$ cat src/rtl/rob_commit.sv
// Reorder buffer: dual-slot allocate, dual-port writeback, in-order dual commit.
// Optional ROB_WB_BYPASS_EN lets same-cycle writebacks to head/head+1 commit immediately.
module rob_commit #(
    parameter int DEPTH = 16,
    parameter int TAG_W = $clog2(DEPTH),
    parameter int XLEN  = 32
) (
    input  logic             clk,
    input  logic             rst,
    input  logic             flush,
    input  logic             alloc_req_0,
    input  logic             alloc_req_1,
    input  logic [4:0]       alloc_rd_0,
    input  logic [4:0]       alloc_rd_1,
    output logic             alloc_ready,
    output logic [TAG_W-1:0] alloc_tag_0,
    output logic [TAG_W-1:0] alloc_tag_1,
    input  logic             wb_valid_0,
    input  logic             wb_valid_1,
    input  logic [TAG_W-1:0] wb_tag_0,
    input  logic [TAG_W-1:0] wb_tag_1,
    input  logic [XLEN-1:0]  wb_data_0,
    input  logic [XLEN-1:0]  wb_data_1,
    output logic             commit_we_0,
    output logic             commit_we_1,
    output logic [4:0]       commit_addr_0,
    output logic [4:0]       commit_addr_1,
    output logic [TAG_W-1:0] commit_tag_0,
    output logic [TAG_W-1:0] commit_tag_1,
    output logic [XLEN-1:0]  commit_data_0,
    output logic [XLEN-1:0]  commit_data_1,
    output logic [TAG_W:0]   count
);

    logic [DEPTH-1:0] valid;
    logic [DEPTH-1:0] done;
    logic [4:0]       rd   [DEPTH];
    logic [XLEN-1:0]  data [DEPTH];

    logic [TAG_W-1:0] head, tail, head_1, tail_1;
    logic             alloc_0, alloc_1;
    logic [1:0]       n_alloc, n_commit;
    logic             done_h0, done_h1;

    assign head_1 = head + TAG_W'(1);
    assign tail_1 = tail + TAG_W'(1);

    assign alloc_ready = (count <= (TAG_W+1)'(DEPTH-2));
    assign alloc_tag_0 = tail;
    assign alloc_tag_1 = tail_1;

    assign alloc_0  = alloc_req_0 & alloc_ready & ~flush;
    assign alloc_1  = alloc_0 & alloc_req_1;
    assign n_alloc  = {1'b0, alloc_0} + {1'b0, alloc_1};
    assign n_commit = {1'b0, commit_we_0} + {1'b0, commit_we_1};

    // Head-entry completion and data, optionally forwarded from this cycle's writebacks
    always_comb begin
        done_h0       = done[head];
        done_h1       = done[head_1];
        commit_data_0 = data[head];
        commit_data_1 = data[head_1];
`ifdef ROB_WB_BYPASS_EN
        if (wb_valid_0 && wb_tag_0 == head) begin
            done_h0       = 1'b1;
            commit_data_0 = wb_data_0;
        end
        if (wb_valid_1 && wb_tag_1 == head) begin
            done_h0       = 1'b1;
            commit_data_0 = wb_data_1;
        end
        if (wb_valid_0 && wb_tag_0 == head_1) begin
            done_h1       = 1'b1;
            commit_data_1 = wb_data_0;
        end
        if (wb_valid_1 && wb_tag_1 == head_1) begin
            done_h1       = 1'b1;
            commit_data_1 = wb_data_1;
        end
`endif
    end

    assign commit_we_0   = ~flush & valid[head] & done_h0;
    assign commit_we_1   = commit_we_0 & valid[head_1] & done_h1;
    assign commit_addr_0 = rd[head];
    assign commit_addr_1 = rd[head_1];
    assign commit_tag_0  = head;
    assign commit_tag_1  = head_1;

    always_ff @(posedge clk or posedge rst) begin
        if (rst) begin
            head  <= '0;
            tail  <= '0;
            count <= '0;
            valid <= '0;
            done  <= '0;
            for (int i = 0; i < DEPTH; i++) begin
                rd[i]   <= '0;
                data[i] <= '0;
            end
        end else if (flush) begin
            head  <= '0;
            tail  <= '0;
            count <= '0;
            valid <= '0;
            done  <= '0;
        end else begin
            // Port 1 is applied last so it wins a same-tag collision
            for (int i = 0; i < DEPTH; i++) begin
                if (valid[i] && wb_valid_0 && wb_tag_0 == TAG_W'(i)) begin
                    done[i] <= 1'b1;
                    data[i] <= wb_data_0;
                end
                if (valid[i] && wb_valid_1 && wb_tag_1 == TAG_W'(i)) begin
                    done[i] <= 1'b1;
                    data[i] <= wb_data_1;
                end
            end
            if (commit_we_0) valid[head]   <= 1'b0;
            if (commit_we_1) valid[head_1] <= 1'b0;
            // Allocation only targets free slots, so it never collides with commit or writeback
            if (alloc_0) begin
                valid[tail] <= 1'b1;
                done[tail]  <= 1'b0;
                rd[tail]    <= alloc_rd_0;
            end
            if (alloc_1) begin
                valid[tail_1] <= 1'b1;
                done[tail_1]  <= 1'b0;
                rd[tail_1]    <= alloc_rd_1;
            end
            head  <= head + TAG_W'(n_commit);
            tail  <= tail + TAG_W'(n_alloc);
            count <= count + (TAG_W+1)'(n_alloc) - (TAG_W+1)'(n_commit);
        end
    end

endmodule

$ cat config.mk
export PLATFORM = ihp-sg13g2
export DESIGN_NAME = rob_commit
export DESIGN_NICKNAME = d
export VERILOG_FILES = /design/src/rtl/rob_commit.sv
export SDC_FILE = /design/constraint.sdc
export NUM_CORES = 2
export LEC_CHECK = 0
export ABC_AREA = 1
export BUFFER_PORTS_ARGS = -buffer_cell sg13g2_buf_2
export CORE_MARGIN = 24
export CORE_UTILIZATION = 30
export CTS_CLUSTER_SIZE = 8
export DETAILED_ROUTE_END_ITERATION = 12
export MAX_ROUTING_LAYER = Metal4
export PLACE_DENSITY_LB_ADDON = 0.3
export SYNTH_ARGS = -nofsm -noshare
export SYNTH_HDL_FRONTEND = slang
export SYNTH_SLANG_ARGS = --single-unit
$ cat constraint.sdc
create_clock -name clk -period 16.45 [get_ports clk]
set_input_delay 2.4675 -clock clk [delete_from_list [all_inputs] [get_ports clk]]
set_output_delay 2.4675 -clock clk [all_outputs]
set_load 0.05 [all_outputs]
==> flow_summary.json <==
{
  "cp_max_fo": 8,
  "hold_ws_ps": 314,
  "drv_slew": 0,
  "cp-end-kind": "output port",
  "dieArea_mm2": 0.282,
  "required_ps": 13980,
  "fmax_mhz": 157,
  "post-cts-setup-buffers": 0,
  "core_area_mm2": 0.232,
  "metal4_usage_pct": 0.563,
  "leakage_nw": 9960,
  "rsz0062_at_grt": "false",
  "drt-vias-per-instance": 7.10,
  "drt-total-wl_um": 221000,
  "drtPass1Iterations": 6,
  "synthCells": 5193,
  "vias": 40499,
  "num_rows": 127,
  "yosysSeqAreaShare_pct": 44.6,
  "drive_gt1_share_pct": 5.54,
  "ys_ff_latch": 637,
  "fin_util_pct": 33.4,
  "cp_data_arrival_time_ps": 3920,
  "clock_sinks": 637,
  "worstMarginPinSlew_ps": 1020,
  "ff2ff_setup_slack_ps": 12910,
  "grt_use_total_pct": 13.6,
  "final-hold-violation-count": 0,
  "metal3_length_um": 106000,
  "setup_violations": 0,
  "wl_per_cell_um": 38.8,
  "status": "finished with violations",
  "power_density_mw_per_mm2": 52.5,
  "area_growth_pct": 10.8,
  "grt_max_degree": 17,
  "maxCapViolations": 0,
  "finalCriticalPeriod_ps": 6390,
  "diodes": 0,
  "violations": "max-fanout violations",
  "synth_area_mm2": 0.0699,
  "clk_latency_ps": 350,
  "ir_drop_uv": 3430,
  "drcViolationCount": 0,
  "io_pins": 187,
  "die_x_um": 531,
  "htree_levels": 4,
  "io_buffers": 186,
  "dieHeight_um": 531,
  "slew_headroom_pct": 59.5,
  "clkTransAtPathRegs_ps": 30,
  "setup_slack_ps": 10060,
  "start_util_pct": 30.2,
  "timing.final.crit_share_pct": 38.8,
  "cts_tree": "done",
  "antenna_found_initial": 0,
  "tap_cells": 0,
  "cts_buffers": 97,
  "drt-initial-drc-count": 2762,
  "fanout_violations": 1,
  "startpoint_type": "register",
  "wl_metal4_um": 12800,
  "syn_nets": 5282,
  "grt_busiest_layer": "Metal2",
  "drt-metal2-wl_um": 102000,
  "routabilityCongestion": 0.628,
  "fin_cells": 5704,
  "dp.cells": 5606,
  "post-place-ws_ps": 10280,
  "yosysWarnings": 1,
  "metal3_usage_pct": 17.1,
  "cts_root_buf": "buf_16",
  "critPathKind": "reg2out",
  "clk_path_buf_depth": 3,
  "cts.repair.resized": 0,
  "grt_pass1_wl_um": 318000,
  "hpwl_um": 173000,
  "yosys.cell_types.count": 33,
  "min_path_type": "reg2reg",
  "setup-tns-final_ps": 0,
  "syn_avg_cell_area_um2": 13.5,
  "cts_hold_buffers": 0,
  "use_metal2_pct": 22.4,
  "grt-ovfl-total": 0,
  "fin_nets": 5794,
  "final_antenna_net_count": 0,
  "finalClockSkew_ps": 10.1,
  "grt_pass1_vias": 39824
}
## cell usage after synthesis, drive strengths merged
master,n,area share [%]
a21o,24,0.44
a21oi,1042,14
a221oi,30,0.62
a22oi,650,10
and2,9,0.12
and3,2,0.036
buf,584,6.4
dfrbpq,637,45
inv,200,1.6
nand2,415,4.4
nand2b,4,0.052
nand3,249,3.2
nand3b,1,0.018
nand4,22,0.34
nor2,1076,11
nor2b,24,0.32
nor3,30,0.39
nor4,1,0.016
o21ai,182,2.4
or2,2,0.026
or4,5,0.10
xnor2,4,0.083
## layout make-up
class                      instances  area [um2]
fill                           15306      154000
sequential                       637       31200
multi-input combinational       3772       33100
inverter                         200        1120
timing repair buffer             997        7570
clock buffer                      98        4420
## placed cells by master (no fill, tap or decap), types with 3 or more instances in the layout
| master | instances |
|---|---|
| xnor2_1 | 4 |
| a21oi_1 | 1039 |
| nor2b_1 | 22 |
| nand3_1 | 249 |
| a221oi_1 | 30 |
| a22oi_1 | 650 |
| nand2b_1 | 4 |
| inv_1 | 192 |
| dfrbpq_1 | 637 |
| inv_2 | 5 |
| nand4_1 | 22 |
| a21o_1 | 24 |
| or4_1 | 5 |
| nand2_1 | 404 |
| nor2_2 | 8 |
| nor3_1 | 30 |
| buf_16 | 97 |
| a21oi_2 | 3 |
| nor2_1 | 1068 |
| nand2_2 | 11 |
| buf_1 | 811 |
| and2_1 | 9 |
| o21ai_1 | 182 |
| buf_2 | 186 |
## logic make-up after synthesis
kind of cell	synth area share, %
AO/OA/AOI/OAI	27.1
XOR/XNOR	0.0831
buffers and inverters	7.98
flip-flops	44.6
AND/OR/NAND/NOR	20.2
## critical path, stage by stage (launching register included)
cell      delay [ps]
dfrbpq_1         290
nand2_2          270
inv_4             80
buf_1            190
buf_1            210
nand2_2          130
nand2_2          110
inv_4             80
nor2_1           710
inv_1            510
buf_1            230
nor2_1           240
a221oi_1         130
nand4_1          180
buf_2            200
## sequential cells by signal (all words and copies together), names as in the netlist
register,flops
data,512
alloc_tag_0,4
commit_tag_0,4
rd,80
valid,16
count,5
done,16
## through the flow
stage / total power [mW] / cell area, um2
after floorplan: 2.62 / 69900
after global placement: 2.71 / 73000
after detailed placement: 2.71 / 73000
after CTS: 4.06 / 77500
after global routing: 4.16 / 77500
final: 4.06 / 77500
## final timing paths
| check | start | cells after the start | endpoint |
|---|---|---|---|
| max in group asynchronous | rst | 11 | data[169] |
| worst max register to register | commit_tag_0[0] | 13 | valid[2] |
| min in group asynchronous | rst | 2 | data[502] |
| worst min register to register | rd[38] | 2 | rd[38] |
| worst min-delay path | rd[38] | 2 | rd[38] |
| worst max-delay path | commit_tag_0[0] | 14 | commit_data_1[27] |
## report_power, final
part | total [mW] | switching, mW | internal (mW)
registers | 2.28 | 0.0602 | 2.22
logic | 0.415 | 0.283 | 0.131
clock network | 1.37 | 0.498 | 0.861
total | 4.06 | 0.842 | 3.21
## layer usage
| layer | vias up | share of wire (%) |
|---|---|---|
| Metal1 | 19613 | - |
| Metal2 | 19237 | 46 |
| Metal3 | 1649 | 48 |
| Metal4 | 0 | 5.8 |
| Metal5 | - | 0 |
Note: power is estimated with default switching activity, not from simulation.
